===== src/rtl/pin_entry_ctrl.sv =====
`default_nettype none
// ============================================================================
// pin_entry_ctrl : debounced five-button BCD digit entry, auto-repeat, timeout
// Rev 1.0
// ============================================================================
module pin_entry_ctrl #(
  parameter int NUM_DIGITS   = 4,
  parameter int DB_COUNT     = 1000000,
  parameter int REPEAT_DELAY = 50000000,
  parameter int REPEAT_RATE  = 12500000,
  parameter int TIMEOUT      = 1500000000
) (
  input  logic                                                    clk,
  input  logic                                                    rst,
  input  logic                                                    en,
  input  logic [4:0]                                              btn,
  output logic [4*NUM_DIGITS-1:0]                                 digits_out,
  output logic [((NUM_DIGITS > 1) ? $clog2(NUM_DIGITS) : 1)-1:0] sel,
  output logic [4*NUM_DIGITS-1:0]                                 data_out,
  output logic                                                    data_valid,
  output logic                                                    timeout
);

  localparam int SW   = (NUM_DIGITS > 1) ? $clog2(NUM_DIGITS) : 1;
  localparam int DBW  = (DB_COUNT > 1) ? $clog2(DB_COUNT) : 1;
  localparam int RMAX = (REPEAT_DELAY > REPEAT_RATE) ? REPEAT_DELAY : REPEAT_RATE;
  localparam int RW   = (RMAX > 1) ? $clog2(RMAX) : 1;
  localparam int TW   = (TIMEOUT > 1) ? $clog2(TIMEOUT) : 1;

  localparam logic [DBW-1:0] c_db_last   = DBW'(DB_COUNT - 1);
  localparam logic [RW-1:0]  c_dly_last  = RW'(REPEAT_DELAY - 1);
  localparam logic [RW-1:0]  c_rate_last = RW'(REPEAT_RATE - 1);
  localparam logic [TW-1:0]  c_to_last   = TW'(TIMEOUT - 1);
  localparam logic [SW-1:0]  c_sel_last  = SW'(NUM_DIGITS - 1);
  localparam logic [4:0]     c_mask_up   = 5'b00100;
  localparam logic [4:0]     c_mask_dn   = 5'b01000;

  typedef enum logic [1:0] {
    S_IDLE   = 2'd0,
    S_DELAY  = 2'd1,
    S_REPEAT = 2'd2
  } rep_state_t;

  logic [4:0]                  w_lvl;
  logic [4:0]                  r_lvl_d;
  logic [4:0]                  w_press;
  logic [4:0]                  w_rep_mask;
  logic [4:0]                  w_ev;
  logic                        w_held;
  logic                        w_other;
  logic                        w_rep_fire;
  logic                        w_single;
  logic                        w_qual;
  logic                        w_empty;
  logic [3:0]                  w_cur;

  rep_state_t                  r_state;
  rep_state_t                  w_state_nxt;
  logic [RW-1:0]               r_rep_cnt;
  logic [RW-1:0]               w_rep_cnt_nxt;
  logic                        r_rep_dn;
  logic                        w_rep_dn_nxt;

  logic [NUM_DIGITS-1:0][3:0]  r_digits;
  logic [SW-1:0]               r_sel;
  logic [4*NUM_DIGITS-1:0]     r_data;
  logic                        r_valid;
  logic                        r_timeout;
  logic [TW-1:0]               r_to_cnt;

  // Per-button integrator: the level only moves after DB_COUNT stable disagreeing samples.
  for (genvar gi = 0; gi < 5; gi++) begin : g_db
    logic [DBW-1:0] r_cnt;
    logic           r_lvl;

    always_ff @(posedge clk) begin
      if (!rst) begin
        r_cnt <= '0;
        r_lvl <= 1'b0;
      end else if (btn[gi] == r_lvl) begin
        r_cnt <= '0;
      end else if (r_cnt == c_db_last) begin
        r_cnt <= '0;
        r_lvl <= btn[gi];
      end else begin
        r_cnt <= r_cnt + 1'b1;
      end
    end

    assign w_lvl[gi] = r_lvl;
  end

  assign w_press    = w_lvl & ~r_lvl_d;
  assign w_rep_mask = r_rep_dn ? c_mask_dn : c_mask_up;
  assign w_held     = |(w_lvl & w_rep_mask);
  assign w_other    = |(w_press & ~w_rep_mask);
  assign w_rep_fire = w_held &&
                      (((r_state == S_DELAY)  && (r_rep_cnt == c_dly_last)) ||
                       ((r_state == S_REPEAT) && (r_rep_cnt == c_rate_last)));
  assign w_ev       = w_press | (w_rep_fire ? w_rep_mask : 5'b00000);
  // Exactly one bit set: any coincident events cancel each other.
  assign w_single   = (w_ev != 5'd0) && ((w_ev & (w_ev - 5'd1)) == 5'd0);
  assign w_qual     = en && w_single;
  assign w_empty    = (r_digits == '0) && (r_sel == '0);
  assign w_cur      = r_digits[r_sel];

  always_comb begin
    w_state_nxt   = r_state;
    w_rep_cnt_nxt = r_rep_cnt + 1'b1;
    w_rep_dn_nxt  = r_rep_dn;
    case (r_state)
      S_IDLE: begin
        w_rep_cnt_nxt = '0;
        if (w_qual && (w_ev[2] || w_ev[3])) begin
          w_state_nxt  = S_DELAY;
          w_rep_dn_nxt = w_ev[3];
        end
      end
      S_DELAY, S_REPEAT: begin
        if (!en || !w_held || w_other) begin
          w_state_nxt   = S_IDLE;
          w_rep_cnt_nxt = '0;
        end else if (w_rep_fire) begin
          w_state_nxt   = S_REPEAT;
          w_rep_cnt_nxt = '0;
        end
      end
      default: begin
        w_state_nxt   = S_IDLE;
        w_rep_cnt_nxt = '0;
      end
    endcase
  end

  always_ff @(posedge clk) begin
    if (!rst) begin
      r_state   <= S_IDLE;
      r_rep_cnt <= '0;
      r_rep_dn  <= 1'b0;
      r_lvl_d   <= '0;
    end else begin
      r_state   <= w_state_nxt;
      r_rep_cnt <= w_rep_cnt_nxt;
      r_rep_dn  <= w_rep_dn_nxt;
      r_lvl_d   <= w_lvl;
    end
  end

  always_ff @(posedge clk) begin
    if (!rst) begin
      r_digits  <= '0;
      r_sel     <= '0;
      r_data    <= '0;
      r_valid   <= 1'b0;
      r_timeout <= 1'b0;
      r_to_cnt  <= '0;
    end else begin
      r_valid   <= 1'b0;
      r_timeout <= 1'b0;
      if (w_qual) begin
        r_to_cnt <= '0;
        if (w_ev[0]) r_sel <= (r_sel == c_sel_last) ? '0 : r_sel + 1'b1;
        if (w_ev[1]) r_sel <= (r_sel == '0) ? c_sel_last : r_sel - 1'b1;
        if (w_ev[2]) r_digits[r_sel] <= (w_cur == 4'd9) ? 4'd0 : w_cur + 4'd1;
        if (w_ev[3]) r_digits[r_sel] <= (w_cur == 4'd0) ? 4'd9 : w_cur - 4'd1;
        if (w_ev[4]) begin
          r_data   <= r_digits;
          r_valid  <= 1'b1;
          r_digits <= '0;
          r_sel    <= '0;
        end
      end else if (!en || w_empty) begin
        r_to_cnt <= '0;
      end else if (r_to_cnt == c_to_last) begin
        r_to_cnt  <= '0;
        r_digits  <= '0;
        r_sel     <= '0;
        r_timeout <= 1'b1;
      end else begin
        r_to_cnt <= r_to_cnt + 1'b1;
      end
    end
  end

  assign digits_out = r_digits;
  assign sel        = r_sel;
  assign data_out   = r_data;
  assign data_valid = r_valid;
  assign timeout    = r_timeout;

endmodule
`default_nettype wire


===== config.mk =====
export PLATFORM = ihp-sg13g2
export DESIGN_NAME = pin_entry_ctrl
export DESIGN_NICKNAME = d
export VERILOG_FILES = /design/src/rtl/pin_entry_ctrl.sv
export SDC_FILE = /design/constraint.sdc
export NUM_CORES = 1
export LEC_CHECK = 0
export ABC_CLOCK_PERIOD_IN_PS = 3600
export BUFFER_PORTS_ARGS = -buffer_cell sg13g2_buf_4
export CAP_MARGIN = 0
export CORE_MARGIN = 20
export CORE_UTILIZATION = 50
export CTS_CLUSTER_SIZE = 4
export DETAILED_ROUTE_END_ITERATION = 10
export GPL_TIMING_DRIVEN = 0
export PLACE_DENSITY_LB_ADDON = 0.3
export SLEW_MARGIN = 20
export SYNTH_ARGS = -nofsm -noshare
export SYNTH_HDL_FRONTEND = slang
export SYNTH_SLANG_ARGS = --single-unit
export TNS_END_PERCENT = 5

===== constraint.sdc =====
create_clock -name clk -period 3.6 [get_ports clk]
set_input_delay 0.18 -clock clk [delete_from_list [all_inputs] [get_ports clk]]
set_output_delay 0.18 -clock clk [all_outputs]
set_load 0.02 [all_outputs]

==> results list, run 1 <==
* Outcome: finished, final reports clean
- Summed over all cells, the static leakage comes to 0.986 uW.
- Data arrives at the worst endpoint at 2.61 ns.
- Crit end category: register
* Full die area: 55600 sq um
* Wire length of the first global-routing pass: 49900 um
- For the final routed database, the setup TNS stands at 0 ns.
- Entering global routing, the biggest net connects 9 pins.
- Synthesis Warnings: 1
- The region available for standard cell placement spans 37700 sq um.
* Hold/Removal Path Class: in -> reg
- Switch Pwr: 933 uW
- Across every metal layer, demand over resource in global routing totals 0.0734.
* Sequential share of power: 0.481
* Kind of critical path: reg -> reg
- The share of the Yosys chip area taken by registers is 0.527.
- Cell row count: 51
* Cells after Synth: 1120
- Minimum period implied by the final worst setup slack: 2.41 ns
- TritonCTS created 61 clock buffers.
- At the pin with the least slew margin, the transition time is 0.400 ns.
- Of all nets on the critical path, the largest fanout is 8.
- Vias per inst: 5.53
- The worst setup path is launched from a register.
- Clock Skews: 0.00903 ns
- In this run the mean area of a mapped cell was 17.1 sq um.
* Cell types with the largest area share after synthesis: dfrbpq_1, nor2_1, xor2_1
- Of the total power, the share spent switching nets is 0.144.
* # hold bufs at CTS: 0
- Post-CTS Setup Bufs: 0
- Horizontal die dimension: 236 um
- Number of sinks handled by clock tree synthesis: 206
- DRC violations left: 0
* Clock-pin slew on the worst setup and hold paths: 0.02 ns
- Routability congestion estimate from global placement: 0.456
* Post-route ant nets: 0
- Of the post-synthesis cell area, the dominant cell type holds 0.527.
* Number of tap cells inserted: 0
- After legalization and detailed placement, the total HPWL measured 22200 um.
- Global-route congestion overflow total: 0
- The repair_antennas step left the layout with diodes totalling 0.
- Comb pwr share: 0.010
- Synthesis inferred 206 register bits.
* Area overhead of the layout relative to synthesis: 26.6%
* Max Buffers Root-to-Sink: 3
- Die height: 236 um
- Router iterations before antenna repair: 5
* Highest-delay cell along the critical path: mux2_1
* Number of filler cells placed in the layout: 1849
* Buffer type at the clock tree root: buf_8
- Setup violations remaining at the end of the flow were counted as 0.
- Remaining max-slew budget at the tightest pin: 0.841
- Overall via count from detail_route: 8114
- Cell-by-cell trace of the critical path: buf_8, nand4_1, nor4_1, nand4_1, o21ai_1, mux2_1, a221oi_1, buf_2, nand3_1, buf_4, buf_1, buf_4, buf_1, nor2_1
- Pint: 5540 uW
* Post-CTS Resized: 0
- Top cell type by total area after synthesis: dfrbpq_1
- Hold Slack: 0.0412 ns
* Total wire length: 30300 um
- Clk Latency, worst-skew pair: 0.32 ns
- Based on the critical path, the design can be clocked at up to 414 MHz.
* Average wire length per cell after detail routing: 20.6 um
- During placement, the flow inserted port buffers numbering 42.
* Main synth FF type: dfrbpq_1
- Final max-slew violation count: 0
- Max Cap Violations: 0
- I/O pin total: 44
- Setup repair after global routing missed its margin: false
* Cell area after layout: 24300 sq um
- On the worst path, the slowest cell contributes a delay of 0.23 ns.
- Dividing the final minimum period by the clock period gives 0.671.
* Data required, critical path: 3.79 ns
- The number of antenna violations at the first check in global routing was 0.
- Nets@finish: 1472
- Max-fanout violation count: 0
- The number of endpoints with negative hold slack in the final report was 0.
- Effective utilization at floorplan: 0.509
* Netlist area before placement: 19200 sq um
- The worst-case IR drop observed on VDD is 11.8 mV.
* Number of global-route vias before repair: 8138
- In the final layout, the share of cells above drive strength 1 is 0.0852.
- The H-tree was split into 3 levels.
- Placed standard-cell area: 21500 sq um
- Power per cell area: 267 nW/um^2
* Clock network power share: 0.509
- 1st-iter DRT viols: 352
* Yosys cell types: 34
- TritonCTS built the clock tree.
## flip-flops by register name, indices dropped and copies added, names as in the netlist
| register | flops |
|---|---|
| g_db.r_lvl | 5 |
| r_state | 2 |
| r_to_cnt | 31 |
| sel | 2 |
| data_valid | 1 |
| data_out | 16 |
| r_rep_dn | 1 |
| r_rep_cnt | 26 |
| digits_out | 16 |
| r_lvl_d | 5 |
| g_db.r_cnt | 100 |
| timeout | 1 |
## path summary, 6_finish.rpt
| kind | start | endpoint | slack, ns | cells past startpoint |
|---|---|---|---|---|
| worst max-delay path | r_rep_cnt[0] | r_to_cnt[28] | 1.19 | 14 |
| worst max register to register | r_rep_cnt[0] | r_to_cnt[28] | 1.19 | 14 |
| worst min register to register | data_out[7] | data_out[7] | 0.30 | 2 |
| worst min-delay path | btn[0] | g_db[0].r_lvl | 0.04 | 3 |
## metrics by stage
step                       util  setup WS, ns  cells  total power, uW
final                     0.644          1.19   1467             6480
after global routing      0.644         0.951   1467             6620
after CTS                 0.644          1.18   1467             6510
after detailed placement  0.571          1.20   1401             3200
after global placement    0.564          1.57   1367             3190
after floorplan               -          1.84   1325             3180
## metal layers
layer / routed length, um / GRT usage
Metal3: 12400 / 0.109
Metal5: 14 / 0
Metal4: 881 / 0.000792
Metal2: 17000 / 0.193
## area by class of cell
class,count,area [sq um],area share
Multi-Input combinational cell,799,8270,0.341
Clock inverter,1,7.26,0.000299
Tie cell,206,1500,0.0616
Inverter,49,267,0.0110
Buffer,65,523,0.0215
Sequential cell,206,10100,0.416
Timing Repair Buffer,76,856,0.0353
Clock buffer,65,2750,0.113
## power by group through the flow
stage	sequential, uW	clock [uW]	combinational [uW]
after global placement	3140	0	57.5
after CTS	3110	3330	63.1
after detailed placement	3140	0	62.5
after global routing	3110	3430	77.0
after floorplan	3140	0	43.3
final	3110	3300	66.6
## placed cells by master (no fill, tap or decap), types with 12 or more instances in the layout
cell type | Yosys | layout
buf_4 | 2 | 44
xnor2_1 | 77 | 77
o21ai_1 | 17 | 17
a21oi_1 | 36 | 36
and4_1 | 25 | 25
nand2_1 | 104 | 104
or2_1 | 12 | 12
xor2_1 | 79 | 79
and2_1 | 14 | 14
inv_1 | 49 | 49
dfrbpq_1 | 206 | 206
nand4_1 | 23 | 23
nor2_1 | 177 | 177
tiehi | 1 | 206
nor4_1 | 38 | 38
nand2b_1 | 30 | 30
buf_1 | 51 | 85
nand3_1 | 72 | 72
nor3_1 | 15 | 15
buf_16 | 0 | 56
## critical path: cells and delay by family, from the launching register on
family / cells / cell delay [ns]
buffers and inverters: 6 / 0.75
multiplexers: 1 / 0.23
AND/OR/NAND/NOR: 5 / 0.72
AO/OA/AOI/OAI: 2 / 0.40
flip-flops: 1 / 0.18
## synth_stat cells, types with 14 or more instances
cell type and instances:
nand4_1 23, nand3_1 72, xor2_1 79, nand2_1 104
inv_1 49, dfrbpq_1 206, and2_1 14, nor2_1 177
a21oi_1 36, buf_1 51, nand2b_1 30, xnor2_1 77
and4_1 25, nor4_1 38, o21ai_1 17, nor3_1 15
## cells by family after synthesis
family / share of synthesized area
buf+inv: 0.0412
other cells: 0.000379
simple gates: 0.260
compound gates: 0.0392
flops: 0.527
xor+xnor: 0.118
mux: 0.0146
Power figures use the tool's default switching activity.
==> run 2: changes to the inputs <==
--- a/config.mk
+++ b/config.mk
@@ -5,7 +5,7 @@
 export SDC_FILE = /design/constraint.sdc
 export NUM_CORES = 1
 export LEC_CHECK = 0
-export ABC_CLOCK_PERIOD_IN_PS = 3600
+export ABC_CLOCK_PERIOD_IN_PS = 2100
 export BUFFER_PORTS_ARGS = -buffer_cell sg13g2_buf_4
 export CAP_MARGIN = 0
 export CORE_MARGIN = 20
==> constraint.sdc (replaced) <==
create_clock -name clk -period 2.1 [get_ports clk]
set_input_delay 0.105 -clock clk [delete_from_list [all_inputs] [get_ports clk]]
set_output_delay 0.105 -clock clk [all_outputs]
set_load 0.02 [all_outputs]
==> run 2 against run 1 <==
  * The flow now finishes with violations (negative setup slack)
  * Critical path depth up 9
  * Highest routed layer unchanged
  * First-iteration DRC count up 38%
  * Cell count up 3.6%
  * Critical path type unchanged
  * Power up 72%
  * Sequential share of layout area down 1.2 points
  * Critical endpoint is now r_rep_cnt[7]
  * Setup slack worse by 1.3 ns
==> results list, run 2 (synthesis gave the netlist of run 1 again) <==
* Outcome: finished, violations left
* Violated checks: negative setup slack
- For this run, the slowest stage of the critical path takes 0.21 ns.
- The number of buffers and inverters on the critical path is 19.
- The setup path with the least slack is of type reg -> reg.
- Horizontal die dimension: 236 um
* Most frequent cells in the layout: tiehi, dfrbpq_1, nor2_1
- Setup violations remaining at the end of the flow were counted as 2.
- Die height: 236 um
- Crit path max fanout: 4
- The clock reaches the later pin of the worst-skew pair after 0.33 ns.
* Number of sinks handled by clock tree synthesis: 206
- Worst path top cell family by delay: buffers and inverters
- Uppermost layer routed: Metal5
- After clock tree synthesis, the clock-pin slew on the worst setup and hold paths is 0.02 ns.
- Metal3 wirelength from detailed routing: 12900 um
- For this design the static power due to leakage is 0.958 uW.
* Highest-delay cell along the critical path: dfrbpq_1
* Number of global-route vias before repair: 8181
* Number of buffers added by the clock tree synthesis step: 61
* Buffers on Ports: 42
* Minimum period implied by the final worst setup slack: 2.25 ns
* Remaining max-slew budget at the tightest pin: 0.841
* Min setup slack post-route: -0.152 ns
* TritonCTS clock tree: built
- Average wire length per cell after detail routing: 21.2 um
- Worst-Margin Slew: 0.400 ns
- At the placement stage, the worst setup path has a slack of -0.300 ns.
- Largest registers: g_db.r_cnt: 100 flops, r_to_cnt: 31 flops, r_rep_cnt: 26 flops
* Sum of routed wire segments on Metal2: 18000 um
- The first routing iteration left 487 violations.
- Cell-by-cell trace of the critical path: nand4_1, buf_2, buf_1, buf_1, buf_1, buf_1, buf_1, buf_1, buf_1, buf_1, buf_1, buf_1, buf_1, buf_1, buf_1, buf_1, buf_1, buf_1, buf_1, buf_1, nor3_2, xnor2_1, nor2_1
- Hold/Removal Path Class: in -> reg
* Setup repair after global routing missed its margin: true
- Proportion of layout cells with a drive suffix above 1: 0.107
- Antenna diode count: 0
- The floorplan step defined a core boundary enclosing 37700 sq um.
- The detailed router placed 8436 vias in this run.
- Max Buffers Root-to-Sink: 3
* Power per cell area: 445 nW/um^2
* Number of filler cells placed in the layout: 1776
* Post-route ant nets: 0
- For this run, the total global-route usage over all layers was measured as 0.0737.
- Total wire length: 32200 um
- Detailed routing placed a total of 1300 um of wire on Metal4.
* Top reg by flops: g_db.r_cnt
* Hold Slack: 0.0700 ns
- Commonest non-fill, non-tap cell in the layout: tiehi
- I/O pin total: 44
- The design draws 11100 uW.
* Final max-slew violation count: 0
* Full die area: 55600 sq um
- Effective utilization at floorplan: 0.509
- Crit end category: register
- After the last flow step, the layout net total stands at 1525.
- Router iterations before antenna repair: 5
- Vias per inst: 5.55
- The clock arrives with 0.0125 ns of skew.
- Wire length of the first global-routing pass: 50100 um
- Max Cap Violations: 0
* Number of tap cells inserted: 0
- Peak supply drop: 11.7 mV
- Final hold vios: 0
* Fraction of the cycle the final worst path needs: 1.07
- Timing would allow up to 444 MHz.
- Buffer type at the clock tree root: buf_8
- The congestion estimate from routability-driven global placement came to 0.456.
- Max FFs per register: 100
- In this run the number of H-tree levels came out at 3.
* Most numerous cell on the critical path: buf_1
* Maximum number of pins on one net before global-route repair: 9
* Post-detailed-placement half-perimeter wirelength: 22200 um
* Max-fanout violation count: 0
- STA classifies the critical path startpoint as a register.
- Summed over all layers, the global routing overflow is 0.
- Cell row count: 51
* Area overhead of the layout relative to synthesis: 30.4%
* Initial antenna violation count: 0
* Arrival time worst endpoint: 2.45 ns
* DRC violations left: 0
* Data required, critical path: 2.30 ns
## run 2: worst paths after layout
kind	startpoint	slack [ns]	cells past startpoint	to
max	r_rep_cnt[2]	-0.15	23	r_rep_cnt[7]
max reg2reg	r_rep_cnt[2]	-0.15	23	r_rep_cnt[7]
min	en	0.07	4	sel[0]
min reg2reg	r_rep_cnt[0]	0.29	1	r_rep_cnt[0]
## run 2: timing repair
| item | 4_1_cts | 5_1_grt |
|---|---|---|
| pin swaps | 7 | 14 |
| endpoints found under the setup margin | 50 | 59 |
| endpoints found under the hold margin | 5 | 0 |
| setup buffers | 10 | 43 |
| resized for setup | 11 | 45 |
| hold buffers | 5 | 0 |
## run 2: cell type report
| cell class | count | area, sq um | share of cell area |
|---|---|---|---|
| multi-input cells | 799 | 8380 | 0.335 |
| clock inverters | 1 | 7.26 | 0.000290 |
| repair buffers | 131 | 1470 | 0.0588 |
| inverters | 49 | 267 | 0.0107 |
| tie cells | 206 | 1500 | 0.0598 |
| plain buffers | 63 | 521 | 0.0208 |
| clock buffers | 65 | 2750 | 0.110 |
| flip-flops and latches | 206 | 10100 | 0.404 |
## run 2: worst register-to-register path: stages, from the launching register on
cell and delay [ns]:
dfrbpq_1 0.21, nand4_1 0.17, buf_2 0.13, buf_1 0.08, buf_1 0.08, buf_1 0.07, buf_1 0.07, buf_1 0.07
buf_1 0.08, buf_1 0.08, buf_1 0.07, buf_1 0.07, buf_1 0.07, buf_1 0.08, buf_1 0.08, buf_1 0.06
buf_1 0.06, buf_1 0.08, buf_1 0.09, buf_1 0.07, buf_1 0.08, nor3_2 0.12, xnor2_1 0.09, nor2_1 0.07
## run 2: through the flow
stage | utilization | area (sq um) | setup TNS [ns] | std cells
floorplan | - | 20600 | 0 | 1325
global placement | 0.564 | 21300 | 0 | 1367
detailed placement | 0.571 | 21500 | -3.94 | 1401
CTS | 0.649 | 24400 | -0.00570 | 1482
global route | 0.663 | 25000 | -3.29 | 1520
finish | 0.663 | 25000 | -0.225 | 1520
## run 2: routing by layer
metal,GRT usage,vias up
Metal1,-,4532
Metal5,0,-
Metal2,0.195,3663
Metal4,0.000554,4
Metal3,0.109,237
## run 2: power breakdown
group	total (uW)	switching (uW)	internal [uW]
clock network	5660	1510	4150
registers	5340	6.83	5330
logic	122	91.7	29.8
total	11100	1610	9510
==> run 3: changes to the inputs <==
--- a/config.mk
+++ b/config.mk
@@ -5,7 +5,7 @@
 export SDC_FILE = /design/constraint.sdc
 export NUM_CORES = 1
 export LEC_CHECK = 0
-export ABC_CLOCK_PERIOD_IN_PS = 2100
+export ABC_CLOCK_PERIOD_IN_PS = 2300
 export BUFFER_PORTS_ARGS = -buffer_cell sg13g2_buf_4
 export CAP_MARGIN = 0
 export CORE_MARGIN = 20
@@ -14,6 +14,7 @@
 export DETAILED_ROUTE_END_ITERATION = 10
 export GPL_TIMING_DRIVEN = 0
 export PLACE_DENSITY_LB_ADDON = 0.3
+export REMOVE_ABC_BUFFERS = 1
 export SLEW_MARGIN = 20
 export SYNTH_ARGS = -nofsm -noshare
 export SYNTH_HDL_FRONTEND = slang
==> constraint.sdc (replaced) <==
create_clock -name clk -period 2.3 [get_ports clk]
set_input_delay 0.115 -clock clk [delete_from_list [all_inputs] [get_ports clk]]
set_output_delay 0.115 -clock clk [all_outputs]
set_load 0.02 [all_outputs]
==> run 3 against run 2 <==
  * The flow now finishes without violations
  * Core utilization shrank 2.1 points
  * Clock skew shrank 0.0069 ns
  * Wire length shrank 4.6%
  * Combinational power down 8%
  * Critical path depth decreased by 12
  * First-iteration DRC count is 20% lower
  * Cell count shrank 5.2%
  * Count of clock-buffer cells in the layout did not move
  * Setup slack gained 0.33 ns
  * Sequential share of layout area increased by 1.4 points
  * Highest routed layer is now Metal4
==> results list, run 3 (synthesis gave the netlist of run 1 again) <==
- The run finished with clean final reports.
- I/O pin total: 44
- Highest-delay cell along the critical path: nor4_1
* Data required, critical path: 2.50 ns
* Largest registers: g_db.r_cnt: 100 flops, r_to_cnt: 31 flops, r_rep_cnt: 26 flops
- 0 antenna diodes ended up in the layout.
- Fraction of the cycle the final worst path needs: 0.922
- On the worst path, the slowest cell contributes a delay of 0.25 ns.
- Kind of critical path: reg -> reg
* Number of failing setup endpoints in the final timing report: 0
- Counting along the longest clock path gives a buffer depth of 3.
- Maximum number of pins on one net before global-route repair: 9
- Effective utilization at floorplan: 0.509
- The endpoint identified for the worst register-to-register timing path is digits_out[13].
- In this run the worst hold path is classified as in -> reg.
- Maximum clock frequency: 471 MHz
- Min setup slack post-route: 0.179 ns
* Initial antenna violation count: 0
* Horizontal die dimension: 236 um
- Minimum period implied by the final worst setup slack: 2.12 ns
* Cell-by-cell trace of the critical path: inv_1, nor4_1, nand4_1, o21ai_1, buf_4, mux2_1, a221oi_1, buf_4, buf_1, and2_1, a21o_1
* Worst path top cell family by delay: simple AND/OR/NAND/NOR gates
- After routing, the total negative slack on setup checks comes to 0 ns.
- Global-route congestion overflow total: 0
- The path with the worst hold slack has its endpoint at sel[0].
* Crit path max fanout: 8
- Clock tree synthesis selected as its root buffer the cell buf_8.
- Headroom to the max-slew limit came out at 0.842.
- Number of tap cells inserted: 0
- The number of cells on the worst reg-to-reg path is 11.
- In this run the tool buffered the top-level ports with 43 buffer cells.
- On the final layout, the worst hold slack is 0.0792 ns.
* Startpoint types: register
* Arrival time worst endpoint: 2.32 ns
* Power per cell area: 420 nW/um^2
- Overall via count from detail_route: 7924
- Core region area: 37700 sq um
- Wire length of the first global-routing pass: 50400 um
* Worst-Margin Slew: 0.397 ns
* Final hold vios: 0
- Crit end category: register
* Clk Latency, worst-skew pair: 0.32 ns
- Max-fanout violation count: 0
- Post-route ant nets: 0
- The die covers 55600 sq um.
- Number of levels in the clock H-tree: 3
- For this run, design rule violations remaining after detail routing come to 0.
- Setup repair after global routing missed its margin: false
* Post-detailed-placement half-perimeter wirelength: 21700 um
* Number of buffers added by the clock tree synthesis step: 61
* Post-Place Setup Slack: -0.475 ns
- Total buffers and inverters traversed by the critical path: 4
- Clock-pin slew on the worst setup and hold paths: 0.02 ns
- After floorplanning, the core was divided into 51 placement rows.
- Peak supply drop: 13.3 mV
- The floorplan step set the die height to 236 um.
* TritonCTS clock tree: built
- The net count of the finished layout is 1446.
- Counting every sink on the clock net gives 206.
- Launch point of the worst path: r_rep_cnt[23]
- Most numerous cell on the critical path: buf_4
- Most frequent cells in the layout: tiehi, dfrbpq_1, nor2_1
* Commonest non-fill, non-tap cell in the layout: tiehi
* Top reg by flops: g_db.r_cnt
- Max Cap Violations: 0
- Worst Hold Depth: 4
* Launching point of the worst reg2reg path: r_rep_cnt[23]
- Max FFs per register: 100
- Across every metal layer, demand over resource in global routing totals 0.0743.
- Wires add up to 30700 um.
- Dividing the detail-routed wire length by the instance count gives 21.3 um.
* Beginning of the worst hold path: en
- For this design the static power due to leakage is 1.00 uW.
- Clock Skews: 0.00558 ns
* Routability congestion estimate from global placement: 0.455
- Router iterations before antenna repair: 4
* 1st-iter DRT viols: 389
* Final max-slew violation count: 0
* Vias per inst: 5.50
* Proportion of layout cells with a drive suffix above 1: 0.0909
* Area overhead of the layout relative to synthesis: 26.2%
- Reg2reg setup slack: 0.18 ns
- Number of global-route vias before repair: 8256
-- run 3: changes by cell type in the layout (fill, tap and decap cells not counted), sizes merged --
cell,previous run,this run
dlygate4sd3,5,6
buf,254,174
-- run 3: report_power, final --
| part | internal (uW) | switching, uW |
|---|---|---|
| Sequential | 4870 | 6.22 |
| Combinational | 27.5 | 84.1 |
| Clock | 3790 | 1380 |
| Total | 8680 | 1470 |
-- run 3: timing repair --
| item | 4_1_cts | 5_1_grt |
|---|---|---|
| pin swaps | 3 | 8 |
| gates resized for setup | 11 | 15 |
| hold buffers | 6 | 0 |
| hold endpoints to repair | 6 | 0 |
| endpoints found under the setup margin | 40 | 41 |
| setup buffers | 7 | 6 |
-- run 3: per-stage QoR --
step                std cells  area [sq um]  total power, uW  utilization
CTS                      1435         24100            10200        0.639
floorplan                1260         20100             4970            -
global route             1441         24200            10400        0.642
finish                   1441         24200            10200        0.642
detailed placement       1356         21100             5010        0.561
global placement         1303         20700             4990        0.551
-- run 3: per-layer routing --
layer   GRT usage  wire, um  vias up
Metal5          0         0        -
Metal4    0.00245       783        0
Metal3      0.111     12600      124
Metal2      0.192     17300     3436
Metal1          -         -     4364
-- run 3: how the worst max path moves through the flow --
stage / slack [ns] / depth (start not counted) / to
floorplan: -0.66 / 8 / r_to_cnt[25]
CTS: 0.01 / 15 / digits_out[8]
finish: 0.18 / 11 / digits_out[13]
global placement: -1.88 / 8 / r_to_cnt[25]
detailed placement: -0.48 / 13 / r_to_cnt[9]
global route: 0.02 / 14 / r_to_cnt[13]
-- run 3: worst min-delay path: cells and delay by family --
kind / cells / cell delay (ns)
AOI/OAI and AO/OA: 1 / 0.05
buffers and inverters: 1 / 0.07
and+or+nand+nor: 2 / 0.13
-- run 3: cell type report --
| cell class | instances | area [sq um] |
|---|---|---|
| tie cells | 206 | 1500 |
| fillers | 1803 | 13500 |
| inverters | 49 | 267 |
| clock inverters | 1 | 7.26 |
| clock buffers | 65 | 2750 |
| multi-input cells | 799 | 8290 |
| repair buffers | 115 | 1270 |
| flip-flops and latches | 206 | 10100 |
